## config.mk

```make
export PLATFORM = ihp-sg13g2
export DESIGN_NAME = query_issuer
export DESIGN_NICKNAME = d
export VERILOG_FILES = /design/src/rtl/query_issuer.sv
export SDC_FILE = /design/constraint.sdc
export NUM_CORES = 1
export LEC_CHECK = 0
export BUFFER_PORTS_ARGS = -buffer_cell sg13g2_buf_2
export CORE_MARGIN = 20
export CORE_UTILIZATION = 58
export DETAILED_ROUTE_END_ITERATION = 12
export PLACE_DENSITY = 0.82
export SYNTH_ARGS = -nofsm -noshare
export SYNTH_HDL_FRONTEND = slang
export SYNTH_SLANG_ARGS = --single-unit
```

## constraint.sdc

```tcl
create_clock -name iClk -period 2.5 [get_ports iClk]
set_input_delay 0 -clock iClk [delete_from_list [all_inputs] [get_ports iClk]]
set_output_delay 0 -clock iClk [all_outputs]
set_load 0.05 [all_outputs]
```

## src/rtl/query_issuer.sv

```systemverilog
// query_issuer: paced query source for the DUT query port.
// Host words are buffered in a small FIFO. Once started, one single-cycle
// query strobe is issued per DUT slot: after each strobe the block waits for
// a rising edge of iSlotTick (or a tick that already arrived during the
// strobe cycle) before issuing the next word. After NUM_QUERY strobes the
// run ends in DONE with oEnd held high (NUM_QUERY == 0 runs forever).
//
// Push handshake: a word is transferred on a rising iClk edge where iPushEn
// and oPushReady are both high. oPushReady is a register derived only from
// FIFO occupancy, never from iPushEn. A push offered while oPushReady is low
// is dropped and latches oOverflow until reset.
module query_issuer #(
  parameter int BW_QUERY_DATA = 32,
  parameter int FIFO_DEPTH    = 4,
  parameter int NUM_QUERY     = 3,
  parameter int BW_CNT        = 16
) (
  input  logic                     iClk,
  input  logic                     iRsn,
  input  logic                     iStart,
  input  logic                     iPushEn,
  input  logic [BW_QUERY_DATA-1:0] iPushData,
  output logic                     oPushReady,
  output logic                     oOverflow,
  output logic                     oQueryDataEn,
  output logic [BW_QUERY_DATA-1:0] oQueryData,
  input  logic                     iSlotTick,
  output logic [BW_CNT-1:0]        oIssueCnt,
  output logic                     oBusy,
  output logic                     oEnd,
  output logic [2:0]               oState
);

  localparam int BW_PTR = $clog2(FIFO_DEPTH);
  localparam int BW_OCC = BW_PTR + 1;
  localparam logic [BW_OCC-1:0] FULL_OCC  = BW_OCC'(FIFO_DEPTH);
  localparam logic [BW_CNT-1:0] NUM_Q_CNT = BW_CNT'(NUM_QUERY);

  typedef enum logic [2:0] {
    IDLE      = 3'd0,
    WAIT_DATA = 3'd1,
    ISSUE     = 3'd2,
    WAIT_TICK = 3'd3,
    DONE      = 3'd4
  } state_t;

  state_t state;
  state_t nextState;

  // FIFO storage and bookkeeping
  logic [BW_QUERY_DATA-1:0] rMem [FIFO_DEPTH];
  logic [BW_PTR-1:0]        rWrPtr;
  logic [BW_PTR-1:0]        rRdPtr;
  logic [BW_OCC-1:0]        rCount;
  logic [BW_OCC-1:0]        wNextCount;
  logic                     rNotEmpty;
  logic                     wPush;
  logic                     wPop;

  // Slot tick edge detection
  logic rTickD1;
  logic wTickEdge;
  logic rPending;
  logic nPending;

  // Next values of the registered outputs
  logic              nQueryDataEn;
  logic              nBusy;
  logic              nEnd;
  logic [BW_CNT-1:0] nIssueCnt;

  assign oState    = state;
  assign wTickEdge = iSlotTick & ~rTickD1;
  assign wPush     = iPushEn & oPushReady;
  // rNotEmpty lags occupancy by one cycle, so a word pushed into an empty
  // FIFO is seen by WAIT_DATA one edge after it lands. A pop is always
  // followed by at least two non-WAIT_DATA cycles, so the lag never lets
  // an empty FIFO be popped.
  assign wPop      = (state == WAIT_DATA) & rNotEmpty;
  assign wNextCount = rCount + BW_OCC'(wPush) - BW_OCC'(wPop);

  // State register
  always_ff @(posedge iClk or negedge iRsn) begin
    if (!iRsn) state <= IDLE;
    else       state <= nextState;
  end

  // Next-state logic
  always_comb begin
    nextState = state;
    case (state)
      IDLE:      if (iStart) nextState = WAIT_DATA;
      WAIT_DATA: if (rNotEmpty) nextState = ISSUE;
      ISSUE:     nextState = WAIT_TICK;
      WAIT_TICK: begin
        if (wTickEdge || rPending) begin
          if ((NUM_QUERY != 0) && (oIssueCnt == NUM_Q_CNT)) nextState = DONE;
          else                                              nextState = WAIT_DATA;
        end
      end
      DONE:      if (iStart) nextState = WAIT_DATA;
      default:   nextState = IDLE;
    endcase
  end

  // Output / datapath next values
  always_comb begin
    nQueryDataEn = (nextState == ISSUE);
    nBusy        = (nextState != IDLE) && (nextState != DONE);
    nEnd         = (nextState == DONE);
    nIssueCnt    = oIssueCnt;
    nPending     = rPending;
    case (state)
      IDLE, DONE: if (iStart) nIssueCnt = '0;
      ISSUE: begin
        nIssueCnt = oIssueCnt + BW_CNT'(1);
        if (wTickEdge) nPending = 1'b1;
      end
      WAIT_TICK: if (wTickEdge || rPending) nPending = 1'b0;
      default: ;
    endcase
  end

  // Registered control outputs, tick history and pending flag
  always_ff @(posedge iClk or negedge iRsn) begin
    if (!iRsn) begin
      oQueryDataEn <= 1'b0;
      oQueryData   <= '0;
      oIssueCnt    <= '0;
      oBusy        <= 1'b0;
      oEnd         <= 1'b0;
      rTickD1      <= 1'b0;
      rPending     <= 1'b0;
    end else begin
      oQueryDataEn <= nQueryDataEn;
      oIssueCnt    <= nIssueCnt;
      oBusy        <= nBusy;
      oEnd         <= nEnd;
      rTickD1      <= iSlotTick;
      rPending     <= nPending;
      if (wPop) oQueryData <= rMem[rRdPtr];
    end
  end

  // FIFO pointers, occupancy, ready and sticky overflow
  always_ff @(posedge iClk or negedge iRsn) begin
    if (!iRsn) begin
      rWrPtr     <= '0;
      rRdPtr     <= '0;
      rCount     <= '0;
      rNotEmpty  <= 1'b0;
      oPushReady <= 1'b1;
      oOverflow  <= 1'b0;
    end else begin
      if (wPush) rWrPtr <= rWrPtr + BW_PTR'(1);
      if (wPop)  rRdPtr <= rRdPtr + BW_PTR'(1);
      rCount     <= wNextCount;
      rNotEmpty  <= (rCount != '0);
      oPushReady <= (wNextCount != FULL_OCC);
      if (iPushEn && !oPushReady) oOverflow <= 1'b1;
    end
  end

  // FIFO storage write (contents need no reset; pointers define validity)
  always_ff @(posedge iClk) begin
    if (wPush) rMem[rWrPtr] <= iPushData;
  end

endmodule

```

## ihp-sg13g2_excerpts/config.mk

```make
# From ihp-sg13g2/config.mk (excerpt)
# The design's config.mk overrides what is set with ?=.
export DONT_USE_CELLS += \
sg13g2_lgcp_1 \
sg13g2_sighold \
sg13g2_slgcp_1 \
sg13g2_dfrbp_2
export CORE_MARGIN ?= 17.5
export PLACE_DENSITY ?= 0.65
export MIN_ROUTING_LAYER    ?= Metal2
export MAX_ROUTING_LAYER    ?= Metal5
```

## ihp-sg13g2_excerpts/tech.lef

```lef
# From ihp-sg13g2/lef/sg13g2_tech.lef (excerpt)
LAYER Metal1
  TYPE ROUTING ;
  DIRECTION HORIZONTAL ;
  PITCH 0.42 ;
  WIDTH 0.16 ;
END Metal1
LAYER Metal2
  TYPE ROUTING ;
  DIRECTION VERTICAL ;
  PITCH 0.48 ;
  WIDTH 0.20 ;
END Metal2
LAYER Metal3
  TYPE ROUTING ;
  DIRECTION HORIZONTAL ;
  PITCH 0.42 ;
  WIDTH 0.20 ;
END Metal3
LAYER Metal4
  TYPE ROUTING ;
  DIRECTION VERTICAL ;
  PITCH 0.48 ;
  WIDTH 0.20 ;
END Metal4
LAYER Metal5
  TYPE ROUTING ;
  DIRECTION HORIZONTAL ;
  PITCH 0.42 ;
  WIDTH 0.20 ;
END Metal5
# From ihp-sg13g2/lef/sg13g2_stdcell.lef (excerpt)
SITE CoreSite
  CLASS CORE ;
  SIZE 0.48 BY 3.78 ;
END CoreSite
```

## ihp-sg13g2_excerpts/setRC.tcl

```tcl
# From ihp-sg13g2/setRC.tcl (excerpt)
# Resistance in kohm and capacitance in pF, per um of wire. Final timing uses extracted values instead.
set_layer_rc -layer Metal2 -resistance 2.53519E-03 -capacitance 1.69121E-04
set_layer_rc -layer Metal3 -resistance 1.54329E-03 -capacitance 1.82832E-04
set_layer_rc -layer Metal4 -resistance 6.31424E-04 -capacitance 1.66454E-04
set_layer_rc -layer Metal5 -resistance 6.84051E-04 -capacitance 8.57431E-05
set_wire_rc -signal -resistance 2.07259E-03 -capacitance 1.73072E-04
set_wire_rc -clock -resistance 2.48603E-03 -capacitance 1.44812E-04
```

## ihp-sg13g2_excerpts/cells.lib

```liberty
/* An excerpt, not the whole library; the values are those that the flow read. Cells: for some kinds
   of gate, the type with the most instances after synthesis of the first run. It also covers part
   of the worst setup path after synthesis of the first run. Some of that path's arcs have their
   delay table, with only the index points near the path's slews and loads. Of an arc's conditions,
   only those that set its delay on the path are kept. Further tables are examples, with their first
   few index points only. Everything else is left out. */
/* ihp-sg13g2/lib/sg13g2_stdcell_typ_1p20V_25C.lib */
library (sg13g2_stdcell_typ_1p20V_25C) {
  delay_model : table_lookup;
  capacitive_load_unit (1,pf);
  leakage_power_unit : "1pW";
  time_unit : "1ns";
  voltage_unit : "1V";
  nom_temperature : 25;
  nom_voltage : 1.2;
  operating_conditions (sg13g2_stdcell_typ_1p20V_25C) {
    process : 1;
    temperature : 25;
    voltage : 1.2;
  }
  power_lut_template (POWER_7x7ds1) {
    variable_1 : input_transition_time;
    variable_2 : total_output_net_capacitance;
  }
  lu_table_template (TIMING_DELAY_7x7ds1) {
    variable_1 : input_net_transition;
    variable_2 : total_output_net_capacitance;
  }
  power_lut_template (passive_POWER_7x1ds1) {
    variable_1 : input_transition_time;
  }
  cell (sg13g2_a21o_1) {
    area : 12.7008;
    pin (X) {
      direction : "output";
      function : "((A1*A2)+B1)";
      max_capacitance : 0.3;
      timing () {
        related_pin : "A1";
        timing_sense : positive_unate;
        timing_type : combinational;
        when : "!B1";
        cell_rise (TIMING_DELAY_7x7ds1) {
          index_1 ("0.0966, 0.174");
          index_2 ("0.001, 0.0234, 0.039");
          values ( \
            "0.116643, 0.187459, 0.231451", \
            "0.142067, 0.214006, 0.258032" \
          );
        }
      }
    }
    pin (A1) {
      direction : "input";
      capacitance : 0.00271758;
    }
    pin (A2) {
      direction : "input";
      capacitance : 0.00280734;
    }
    pin (B1) {
      direction : "input";
      capacitance : 0.00263163;
    }
  }
  cell (sg13g2_buf_16) {
    area : 45.36;
    pin (X) {
      direction : "output";
      function : "A";
      max_capacitance : 4.8;
      timing () {
        related_pin : "A";
        timing_sense : positive_unate;
        timing_type : combinational;
        cell_fall (TIMING_DELAY_7x7ds1) {
          index_1 ("0.0966, 0.174, 0.3294");
          index_2 ("0.001, 0.3744");
          values ( \
            "0.100157, 0.167888", \
            "0.124746, 0.194519", \
            "0.160312, 0.234926" \
          );
        }
      }
    }
    pin (A) {
      direction : "input";
      capacitance : 0.0170499;
    }
  }
  cell (sg13g2_buf_8) {
    area : 23.5872;
    cell_leakage_power : 692.69;
    pin (X) {
      direction : "output";
      function : "A";
      max_capacitance : 2.4;
    }
    pin (A) {
      direction : "input";
      capacitance : 0.00856578;
    }
  }
  cell (sg13g2_dfrbpq_1) {
    area : 48.9888;
    cell_leakage_power : 510.516;
    pin (Q) {
      direction : "output";
      function : "IQ";
      max_capacitance : 0.3;
      timing () {
        related_pin : "CLK";
        timing_sense : non_unate;
        timing_type : rising_edge;
        cell_fall (TIMING_DELAY_7x7ds1) {
          index_1 ("0.0186, 0.0966, 0.174");
          index_2 ("0.0648, 0.108");
          values ( \
            "0.300859, 0.396453", \
            "0.338701, 0.434144", \
            "0.363899, 0.459339" \
          );
        }
      }
    }
    pin (CLK) {
      direction : "input";
      capacitance : 0.00276968;
      internal_power () {
        rise_power (passive_POWER_7x1ds1) {
          index_1 ("0.0186, 0.0966, 0.174");
          values ( \
            "0.0110468, 0.0106605, 0.0106869" \
          );
        }
      }
    }
    pin (D) {
      direction : "input";
      capacitance : 0.00141962;
    }
    pin (RESET_B) {
      direction : "input";
      capacitance : 0.00508666;
    }
    ff (IQ,IQN) {
      clear : "RESET_B'";
      clocked_on : "CLK";
      next_state : "D";
    }
  }
  cell (sg13g2_mux2_1) {
    area : 18.144;
    cell_leakage_power : 246.339;
    pin (X) {
      direction : "output";
      function : "(!S*A0)+(S*A1)";
      max_capacitance : 0.3;
      internal_power () {
        related_pin : "S";
        rise_power (POWER_7x7ds1) {
          index_1 ("0.0186, 0.0966, 0.174");
          index_2 ("0.001, 0.0234");
          values ( \
            "0.00907677, 0.00945737", \
            "0.00898543, 0.00934673", \
            "0.00895423, 0.00924473" \
          );
        }
      }
    }
    pin (A0) {
      direction : "input";
      capacitance : 0.00278055;
    }
    pin (A1) {
      direction : "input";
      capacitance : 0.00288461;
    }
    pin (S) {
      direction : "input";
      capacitance : 0.00505031;
    }
  }
  cell (sg13g2_nor4_2) {
    area : 21.7728;
    pin (Y) {
      direction : "output";
      function : "!(A+B+C+D)";
      max_capacitance : 0.6;
      timing () {
        related_pin : "A";
        timing_sense : negative_unate;
        timing_type : combinational;
        cell_rise (TIMING_DELAY_7x7ds1) {
          index_1 ("0.0186, 0.0966");
          index_2 ("0.001, 0.0468");
          values ( \
            "0.111204, 0.386114", \
            "0.13666, 0.41212" \
          );
        }
      }
    }
    pin (A) {
      direction : "input";
      capacitance : 0.00575888;
    }
    pin (B) {
      direction : "input";
      capacitance : 0.00571716;
    }
    pin (C) {
      direction : "input";
      capacitance : 0.00567206;
    }
    pin (D) {
      direction : "input";
      capacitance : 0.00553397;
    }
  }
  cell (sg13g2_o21ai_1) {
    area : 9.072;
    cell_leakage_power : 126.64;
    pin (Y) {
      direction : "output";
      function : "!((A1+A2)*B1)";
      max_capacitance : 0.3;
    }
    pin (A1) {
      direction : "input";
      capacitance : 0.00337155;
    }
    pin (A2) {
      direction : "input";
      capacitance : 0.0033406;
    }
    pin (B1) {
      direction : "input";
      capacitance : 0.00320963;
    }
  }
  cell (sg13g2_or4_1) {
    area : 14.5152;
    pin (X) {
      direction : "output";
      function : "(A+B+C+D)";
      max_capacitance : 0.3;
      timing () {
        related_pin : "A";
        timing_sense : positive_unate;
        timing_type : combinational;
        cell_fall (TIMING_DELAY_7x7ds1) {
          index_1 ("0.0186, 0.0966");
          index_2 ("0.001, 0.0234");
          values ( \
            "0.186325, 0.273292", \
            "0.21251, 0.299456" \
          );
        }
      }
      timing () {
        related_pin : "C";
        timing_sense : positive_unate;
        timing_type : combinational;
        cell_fall (TIMING_DELAY_7x7ds1) {
          index_1 ("0.0186, 0.0966, 0.174");
          index_2 ("0.001, 0.0234");
          values ( \
            "0.166238, 0.252877", \
            "0.191865, 0.279143", \
            "0.213231, 0.301363" \
          );
        }
      }
    }
    pin (A) {
      direction : "input";
      capacitance : 0.00258785;
    }
    pin (B) {
      direction : "input";
      capacitance : 0.00249715;
    }
    pin (C) {
      direction : "input";
      capacitance : 0.00246439;
    }
    pin (D) {
      direction : "input";
      capacitance : 0.00238229;
    }
  }
}
```

The excerpt's cells in the synthesized netlist of the first run
- cells by type (cell ; count ; area of all instances (um2)):
    dfrbpq_1 ; 193 ; 9454.8
    mux2_1 ; 163 ; 2957.5
    buf_8 ; 18 ; 424.6
    o21ai_1 ; 16 ; 145.2
    a21o_1 ; 10 ; 127.0
    nor4_2 ; 5 ; 108.9
    or4_1 ; 5 ; 72.6
    buf_16 ; 1 ; 45.4
    other types (29) ; 161 ; 2494.7
    total ; 572 ; 15830.6

Cell delays on the worst setup path before layout of the first run
No wires, ideal clock.
- kind: reg2reg
- launch clock arrival: 0.0000 ns
- arcs (cell ; pins ; transitions ; input transition (ns) ; fanout ; load (pF) ; arc delay (ns)):
    dfrbpq_1 ; CLK to Q ; rise to fall ; 0.0000 ; 2 ; 0.0668 ; 0.2962
    buf_16 ; A to X ; fall to fall ; 0.2079 ; 8 ; 0.0252 ; 0.1371
    or4_1 ; A to X ; fall to fall ; 0.0288 ; 1 ; 0.0024 ; 0.1952
    or4_1 ; C to X ; fall to fall ; 0.0428 ; 1 ; 0.0058 ; 0.1929
    nor4_2 ; A to Y ; fall to rise ; 0.0524 ; 3 ; 0.0092 ; 0.1716
    a21o_1 ; A1 to X ; rise to rise ; 0.1410 ; 1 ; 0.0014 ; 0.1325
- arrival time: 1.1256 ns
- required time: 2.3826 ns
- path slack: 1.2570 ns

==> summary.md, run 1 <==
| Metric | Value |
|---|---|
| Status | `complete, but fails checks` |
| Violated checks | `max-fanout violations` |
| GPL Wtd Cong | `0.5157` |
| Maximum achievable frequency | `0.6175 GHz` |
| Critical Path Fanout Max | `8` |
| Worst R2R Setup Slack | `0.88 ns` |
| Total number of vias | `5305` |
| Crit path capture | `rMem[0][25]` |
| Worst-Skew Late Latency | `0.37 ns` |
| RSZ-0062 raised after global routing | `no` |
| Chip Height | `205.2 µm` |
| Max Slew Vio Count | `0` |
| Mapped Area | `15830 µm²` |
| Synth cell count leaders | `dfrbpq_1 (193), mux2_1 (163), mux4_1 (32)` |
| Die ar. | `42110 µm²` |
| Number of non-filler instances in the completed layout | `889` |
| CTS buffer count | `49` |
| Die X-Extent | `205.2 µm` |
| FILL cells | `997` |
| CP Capture Type | `flip-flop` |
| Detailed placer's ending HPWL | `19300 µm` |
| CTS Root Buffer Type | `buf_8` |
| Drt first pass iters | `4` |
| Residual DRC | `0` |
| Fin. Hold Viols | `0` |
| WP data arrival | `1.87 ns` |
| Max-fanout violation count | `1` |
| Syn_area_per_cell | `27.68 µm²` |
| First DRT Iteration DRCs | `197` |
| Hold Slack | `0.1040 ns` |
| GRT overflow | `0` |
| GRT Total Usage | `0.08461` |
| CP Class | `reg2reg` |
| Most common cell in the synthesized netlist | `dfrbpq_1` |
| Min cycle time layout | `1.619 ns` |
| Register area share after synthesis | `0.5973` |
| Ant diodes | `0` |
| Clock skew | `0.005603 ns` |
| Reg2reg end | `rMem[0][25]` |
| R2R depth | `5` |
| Top cell type's share of synthesized area | `0.5973` |
| Min-Delay Path Class | `in2reg` |
| Clock sink count | `193` |
| Power per Cell Area | `687.9 nW/µm²` |
| Wire per inst | `29.63 µm` |
| Placed instance count | `803` |
| Pre-CTS setup slack | `0.9111 ns` |
| N_taps | `0` |
| Std-Cell Rows | `42` |
| Post-Route WL | `26340 µm` |
| # setup viols final | `0` |
| Post-layout util | `0.7413` |
| Most used routing layer | `Metal2` |
| WHS Path Cells | `2` |
| Htree depth | `5` |
| Post-DRT Antenna Nets | `0` |
| Initial Util | `0.6057` |
| Yosys warns | `1` |
| Area delta synth->final | `22.40%` |
| Proportion of layout cells with a drive suffix above 1 | `0.1777` |
| Yosys reg bits | `193` |
| # nets final | `927` |
| Clock buffer depth | `3` |
| Number of global-route vias before repair | `5928` |
| First-pass GRT wire length | `41640 µm` |
| Setup crit start kind | `flip-flop` |
| Largest cells by area after synthesis | `dfrbpq_1 (60%), mux2_1 (19%), mux4_1 (7.7%)` |
| Syn Inst Count | `572` |
| Final worst slack | `0.8806 ns` |
| Vias per cell | `5.967` |
| Largest net degree at the start of global routing | `17` |
| Final period util | `0.6478` |
| Max-slew headroom | `0.8315` |
| CTS tree | `done` |
| Peak VDD IR | `17.91 mV` |
| Ys flop type | `dfrbpq_1` |
| Reg2reg start | `oPushReady` |
| Synth area leader | `dfrbpq_1` |
| Total of max-cap violations | `0` |
| Cell variety after synth | `37` |
| Setup crit start | `oPushReady` |
| # port buffers | `92` |
| Leak pwr | `588.5 nW` |
| Initial antenna violation count | `0` |
| Critical Path RT | `2.75 ns` |
| GR Layer Usage Metal3 | `0.1318` |
| Post-CTS sizing | `0` |
| Clk pin slew, worst setup/hold paths | `0.03 ns` |
| Slew @ Worst Pin | `0.4224 ns` |
| Metal2 Usage GRT | `0.2149` |
| Core footprint | `26140 µm²` |
| Metal4 usage | `0.001050` |
| Setup_tns | `0 ns` |
| Ports | `93` |
-- critical path, stage by stage, from the launching register on --
cell and delay (ns):
dfrbpq_1 0.20, nand2b_1 0.27, nor3_2 0.33, buf_1 0.28, buf_1 0.21, mux2_1 0.21
-- metrics by stage --
step	power (mW)	instance area, µm²
after floorplan	9.794	16750
after global placement	10.39	17280
after detailed placement	10.53	17280
after CTS	13.41	19380
after global routing	13.86	19380
final	13.33	19380
-- logic make-up (layout without fill, tap and decap cells) --
family | after synthesis | count (layout) | share of synthesized area
multiplexers | 195 | 195 | 0.2638
AND/OR/NAND/NOR | 74 | 74 | 0.05169
flip-flops | 193 | 193 | 0.5973
XOR/XNOR | 11 | 11 | 0.01009
buffers and inverters | 55 | 245 | 0.04951
AO/OA/AOI/OAI | 43 | 43 | 0.02716
other | 1 | 128 | 0.0004585
-- cell type report --
cell class	count	area, µm²	area share
Clock inverter	1	5.443	0.0002809
Multi-Input combinational cell	323	5585	0.2882
Timing Repair Buffer	180	1804	0.09308
Tie cell	128	929.0	0.04794
Sequential cell	193	9455	0.4880
Inverter	15	94.35	0.004869
Clock buffer	49	1504	0.07763
-- power by group --
group / switching [mW] / internal, mW / total, mW
clock network: 0.916 / 1.90 / 2.82
registers: 0.591 / 6.21 / 6.81
logic: 1.70 / 2.01 / 3.71
-- flip-flops by register name, indices dropped and copies added (netlist names) --
| register | flops |
|---|---|
| oState | 2 |
| oBusy | 1 |
| rNotEmpty | 1 |
| oOverflow | 1 |
| rRdPtr | 2 |
| rTickD1 | 1 |
| oIssueCnt | 16 |
| rCount | 3 |
| oQueryData | 32 |
| oPushReady | 1 |
| rPending | 1 |
| rWrPtr | 2 |
| rMem | 128 |
| oQueryDataEn | 1 |
| oEnd | 1 |
-- layout by cell type, fill, tap and decap left out, types with 3 or more instances in the layout --
cell type	instances
a21o_1	10
a21oi_1	15
buf_1	50
buf_16	16
buf_2	94
buf_8	33
dfrbpq_1	193
dlygate4sd3_1	36
inv_1	15
mux2_1	163
mux4_1	32
nand2_1	10
nand2b_1	5
nand3_1	4
nand4_1	7
nor2_1	9
nor2_2	3
nor3_1	4
nor3_2	3
nor4_1	6
nor4_2	5
o21ai_1	16
or4_1	5
tiehi	128
xnor2_1	10
-- routing by layer --
metal	routed length (µm)	vias to the layer above	part of all wire
Metal3	11480	49	0.44
Metal5	0	-	0
Metal2	14550	2470	0.55
Metal1	-	2786	-
Metal4	313	0	0.012
-- worst min-delay path by stage --
stage / from / endpoint
final: iSlotTick / rTickD1
after global routing: iSlotTick / rTickD1
after CTS: iSlotTick / rTickD1
after detailed placement: iSlotTick / rTickD1
after global placement: iSlotTick / rTickD1
after floorplan: iSlotTick / rTickD1
-- timing repair --
action                     in CTS  in global routing
setup endpoints to repair       0                  0
hold buffers                   36                  0
hold endpoints to repair      139                  0
setup buffers                   0                  0
(Power assumes the default switching activity.)
==> inputs of run 2 (changes only) <==
==> constraint.sdc (replaced) <==
create_clock -name iClk -period 1.7 [get_ports iClk]
set_input_delay 0 -clock iClk [delete_from_list [all_inputs] [get_ports iClk]]
set_output_delay 0 -clock iClk [all_outputs]
set_load 0.05 [all_outputs]
==> summary.md, run 2 (synthesis gave the netlist of run 1 again) <==
| Metric | Value |
|---|---|
| Ant diodes | `0` |
| Number of global-route vias before repair | `5966` |
| Most frequent cells in the layout | `dfrbpq_1 (193), mux2_1 (163), tiehi (128), buf_2 (100), buf_1 (44)` |
| Min-Delay Path Class | `in2reg` |
| Min cycle time layout | `1.426 ns` |
| Wire per inst | `30.07 µm` |
| Htree depth | `5` |
| CP Capture Type | `flip-flop` |
| Max reg flops | `128` |
| Metal4 routed WL | `421 µm` |
| Clock power share | `0.210` |
| Top Registers | `rMem: 128 flops, oQueryData: 32 flops, oIssueCnt: 16 flops` |
| Commonest non-fill, non-tap cell in the layout | `dfrbpq_1` |
| Drt first pass iters | `4` |
| Peak VDD IR | `9.152 mV` |
| WP data arrival | `1.68 ns` |
| Setup crit start kind | `flip-flop` |
| Power per Cell Area | `1012 nW/µm²` |
| FILL cells | `964` |
| Clock buffer depth | `3` |
| First-pass GRT wire length | `42160 µm` |
| NetSw | `4.789 mW` |
| Clk pin slew, worst setup/hold paths | `0.03 ns` |
| WL Metal3 | `11530 µm` |
| Post-Route WL | `26910 µm` |
| Ports | `93` |
| N_taps | `0` |
| Hold Slack | `0.1026 ns` |
| Area delta synth->final | `23.30%` |
| Power Internal | `14.96 mW` |
| Post-CTS sizing | `0` |
| # port buffers | `92` |
| Status | `complete, but fails checks` |
| Initial antenna violation count | `0` |
| # hold bufs at CTS | `36` |
| Proportion of layout cells with a drive suffix above 1 | `0.1899` |
| Largest register by flop count | `rMem` |
| Largest net degree at the start of global routing | `17` |
| Final period util | `0.8389` |
| Worst-Skew Late Latency | `0.37 ns` |
| Initial Util | `0.6057` |
| Clock sink count | `193` |
| Maximum achievable frequency | `0.7012 GHz` |
| Std-Cell Rows | `42` |
| First DRT Iteration DRCs | `232` |
| Post-DRT Antenna Nets | `0` |
| Max Slew Vio Count | `0` |
| Flop pwr share | `0.508` |
| Clock skew | `0.005706 ns` |
| # setup viols final | `0` |
| CP Class | `reg2reg` |
| Critical Path RT | `1.95 ns` |
| GRT overflow | `0` |
| Total of max-cap violations | `0` |
| Chip Height | `205.2 µm` |
| Core footprint | `26140 µm²` |
| Total number of vias | `5361` |
| Sw Share | `0.2426` |
| Fin. Hold Viols | `0` |
| Critical Path Fanout Max | `8` |
| Total setup buffers inserted after CTS | `0` |
| CTS buffer count | `49` |
| WL Metal2 | `14960 µm` |
| Combinational Power Share | `0.283` |
| Max-slew headroom | `0.8428` |
| CTS Root Buffer Type | `buf_8` |
| # nets final | `933` |
| Detailed placer's ending HPWL | `19710 µm` |
| Slew @ Worst Pin | `0.3941 ns` |
| Die X-Extent | `205.2 µm` |
| CTS tree | `done` |
| GRT Total Usage | `0.08652` |
| RSZ-0062 raised after global routing | `no` |
| Vias per cell | `5.990` |
| Violated checks | `max-fanout violations` |
| Setup_tns | `0 ns` |
| Residual DRC | `0` |
| Leak pwr | `588.0 nW` |
| GPL Wtd Cong | `0.5183` |
| Worst R2R Setup Slack | `0.27 ns` |
| Max-fanout violation count | `1` |
| Die ar. | `42110 µm²` |
[run 2: cell types whose count changed in the layout (fill, tap and decap cells not counted)]
cell,previous run,this run
buf_1,50,44
buf_2,94,100
buf_8,33,38
buf_4,0,1
[run 2: power groups by stage]
stage / sequential (mW) / combinational (mW) / clock, mW
2_1_floorplan: 10.5 / 3.90 / 0
3_3_place_gp: 9.97 / 5.38 / 0
3_5_place_dp: 10.1 / 5.54 / 0
4_1_cts: 10.0 / 5.61 / 4.18
5_1_grt: 10.2 / 5.96 / 4.37
6_report: 10.0 / 5.58 / 4.14
[run 2: critical path: stages (launching register included)]
cell and delay [ns]:
dfrbpq_1 0.23, nand3b_1 0.20, nand2b_1 0.31, inv_8 0.08
buf_1 0.25, mux2_1 0.22
[run 2: metal layers]
layer | track usage | vias to the layer above | share of wire
Metal5 | 0 | - | 0
Metal3 | 0.1334 | 78 | 0.43
Metal4 | 0.0006303 | 0 | 0.016
Metal2 | 0.2221 | 2477 | 0.56
Metal1 | - | 2806 | -
[run 2: cell type report]
type	count	area (µm²)	area share
clock inverter	1	5.443	0.0002789
clock buffer	49	1504	0.07706
multi-input combinational	323	5585	0.2861
sequential	193	9455	0.4844
inverter	15	94.35	0.004834
tie	128	929.0	0.04759
timing repair buffer	186	1947	0.09974
[run 2: worst paths after layout]
kind                                 from              to  cells past startpoint
worst max-delay path            oState[0]  oQueryData[13]                      5
worst min-delay path            iSlotTick         rTickD1                      2
worst max register to register  oState[0]  oQueryData[13]                      5
worst min register to register  oOverflow       oOverflow                      1
max in group asynchronous            iRsn         rTickD1                      4
min in group asynchronous            iRsn   oQueryData[5]                      2
[run 2: per-stage QoR]
stage | worst slack (ns) | utilization | total power [mW] | std cells | area (µm²)
after global placement | 0.3862 | 0.6665 | 15.35 | 809 | 17420
after global routing | 0.1709 | 0.7468 | 20.53 | 895 | 19520
after CTS | 0.2811 | 0.7468 | 19.83 | 895 | 19520
final | 0.2739 | 0.7468 | 19.75 | 895 | 19520
after floorplan | 0.4570 | - | 14.40 | 699 | 16750
after detailed placement | 0.3141 | 0.6665 | 15.62 | 809 | 17420
==> inputs of run 3 (changes only) <==
==> constraint.sdc (replaced) <==
create_clock -name iClk -period 1.39 [get_ports iClk]
set_input_delay 0 -clock iClk [delete_from_list [all_inputs] [get_ports iClk]]
set_output_delay 0 -clock iClk [all_outputs]
set_load 0.05 [all_outputs]
==> summary.md, run 3 (synthesis gave the netlist of run 1 again) <==
| Metric | Value |
|---|---|
| Status | `complete, but fails checks` |
| Violated checks | `max-fanout violations` |
| # setup viols final | `0` |
| Largest net degree at the start of global routing | `17` |
| Total number of vias | `5415` |
| Die ar. | `42110 µm²` |
| Min cycle time layout | `1.230 ns` |
| Post-layout util | `0.7480` |
| Slowest CP cell | `nor3_2` |
| Core footprint | `26140 µm²` |
| GRT Total Usage | `0.08652` |
| # port buffers | `92` |
| Initial Util | `0.6057` |
| # nets final | `940` |
| Worst path max stage delay | `0.29 ns` |
| Clk pin slew, worst setup/hold paths | `0.03 ns` |
| First-pass GRT wire length | `42150 µm` |
| Vias per cell | `6.003` |
| Std-Cell Rows | `42` |
| Post-DRT Antenna Nets | `0` |
| Largest register by flop count | `rMem` |
| Ant diodes | `0` |
| Post-Route WL | `27050 µm` |
| CTS buffer count | `49` |
| Max-slew headroom | `0.8743` |
| Critical Path RT | `1.64 ns` |
| Detailed placer's ending HPWL | `19450 µm` |
| Clock buffer depth | `3` |
| Stages on worst setup path | `4` |
| WHS Path Cells | `2` |
| Buffers and inverters on the worst path | `1` |
| Crit-path cells | `nand2b_1, nor3_2, buf_4, mux2_1` |
| Worst-Skew Late Latency | `0.37 ns` |
| CTS Root Buffer Type | `buf_8` |
| Maximum achievable frequency | `0.8132 GHz` |
| Htree depth | `5` |
| Drt first pass iters | `4` |
| Most frequent cells in the layout | `dfrbpq_1 (193), mux2_1 (163), tiehi (128), buf_2 (103), buf_1 (49)` |
| Clock skew | `0.004528 ns` |
| Setup_tns | `0 ns` |
| Peak VDD IR | `7.908 mV` |
| Initial antenna violation count | `0` |
| WP data arrival | `1.48 ns` |
| CP Class | `reg2reg` |
| Residual DRC | `0` |
| Power per Cell Area | `1236 nW/µm²` |
| R2R depth | `4` |
| Leak pwr | `582.4 nW` |
| Fin. Hold Viols | `0` |
| Number of global-route vias before repair | `5924` |
| Clock sink count | `193` |
| First DRT Iteration DRCs | `260` |
| Min-Delay Path Class | `in2reg` |
| Total of max-cap violations | `0` |
| GRT overflow | `0` |
| Max reg flops | `128` |
| CTS tree | `done` |
| Wire per inst | `29.99 µm` |
| Area delta synth->final | `23.50%` |
| Die X-Extent | `205.2 µm` |
| RSZ-0062 raised after global routing | `no` |
| FILL cells | `977` |
| Max Slew Vio Count | `0` |
| Max-fanout violation count | `1` |
| Top Registers | `rMem: 128 flops, oQueryData: 32 flops, oIssueCnt: 16 flops` |
| Setup crit start kind | `flip-flop` |
| Top Family by Delay on Critical Path | `simple AND/OR/NAND/NOR gates` |
| N_taps | `0` |
| Ports | `93` |
| GPL Wtd Cong | `0.5175` |
| Critical Path Fanout Max | `8` |
| Commonest non-fill, non-tap cell in the layout | `dfrbpq_1` |
| Proportion of layout cells with a drive suffix above 1 | `0.1907` |
| Final period util | `0.8847` |
| CP Capture Type | `flip-flop` |
| Slew @ Worst Pin | `0.3151 ns` |
| Chip Height | `205.2 µm` |
run 3: cell count changes in the layout (fill, tap and decap cells not counted):
cell	before	now
buf_1	44	49
buf_2	100	103
buf_4	1	2
buf_8	38	36
run 3: final timing paths:
check / start / endpoint / slack, ns
worst max-delay path: oPushReady / rMem[0][15] / 0.16
worst min-delay path: iSlotTick / rTickD1 / 0.10
worst max register to register: oPushReady / rMem[0][15] / 0.16
worst min register to register: oOverflow / oOverflow / 0.29
max in group asynchronous: iRsn / rCount[1] / 0.56
min in group asynchronous: iRsn / oIssueCnt[10] / 0.29
run 3: final cells by class:
| type | count | area, µm² | share of cell area |
|---|---|---|---|
| clock buffers | 49 | 1504 | 0.07694 |
| clock inverters | 1 | 5.443 | 0.0002784 |
| inverters | 15 | 94.35 | 0.004826 |
| multi-input cells | 323 | 5585 | 0.2857 |
| flip-flops and latches | 193 | 9455 | 0.4836 |
| tie cells | 128 | 929.0 | 0.04752 |
| repair buffers | 193 | 1978 | 0.1012 |
run 3: routing by layer:
metal | wire length [µm] | global-route usage
Metal2 | 15050 | 0.2212
Metal3 | 11640 | 0.1345
Metal4 | 362 | 0
Metal5 | 0 | 0
run 3: metrics by stage:
stage               setup WS (ns)  cells  hold slack [ns]  cell area (µm²)  power [mW]
floorplan                  0.1470    699          0.03223            16750       17.61
global placement           0.1932    816          0.09754            17450       18.77
detailed placement         0.1788    816          0.09699            17450       19.05
CTS                        0.1353    902          0.07647            19550       24.26
global route              0.05060    902          0.07236            19550       25.09
finish                     0.1602    902           0.1020            19550       24.17
run 3: timing repair:
action                                  CTS  global route
gates resized for setup                   0             0
setup buffers                             0             0
endpoints found under the setup margin    0             0
hold endpoints to repair                139             0
hold buffers                             36             0
run 3: report_power, final:
part | internal, mW | switching, mW
Combinational | 3.69 | 3.14
Clock | 3.42 | 1.67
Sequential | 11.2 | 1.07
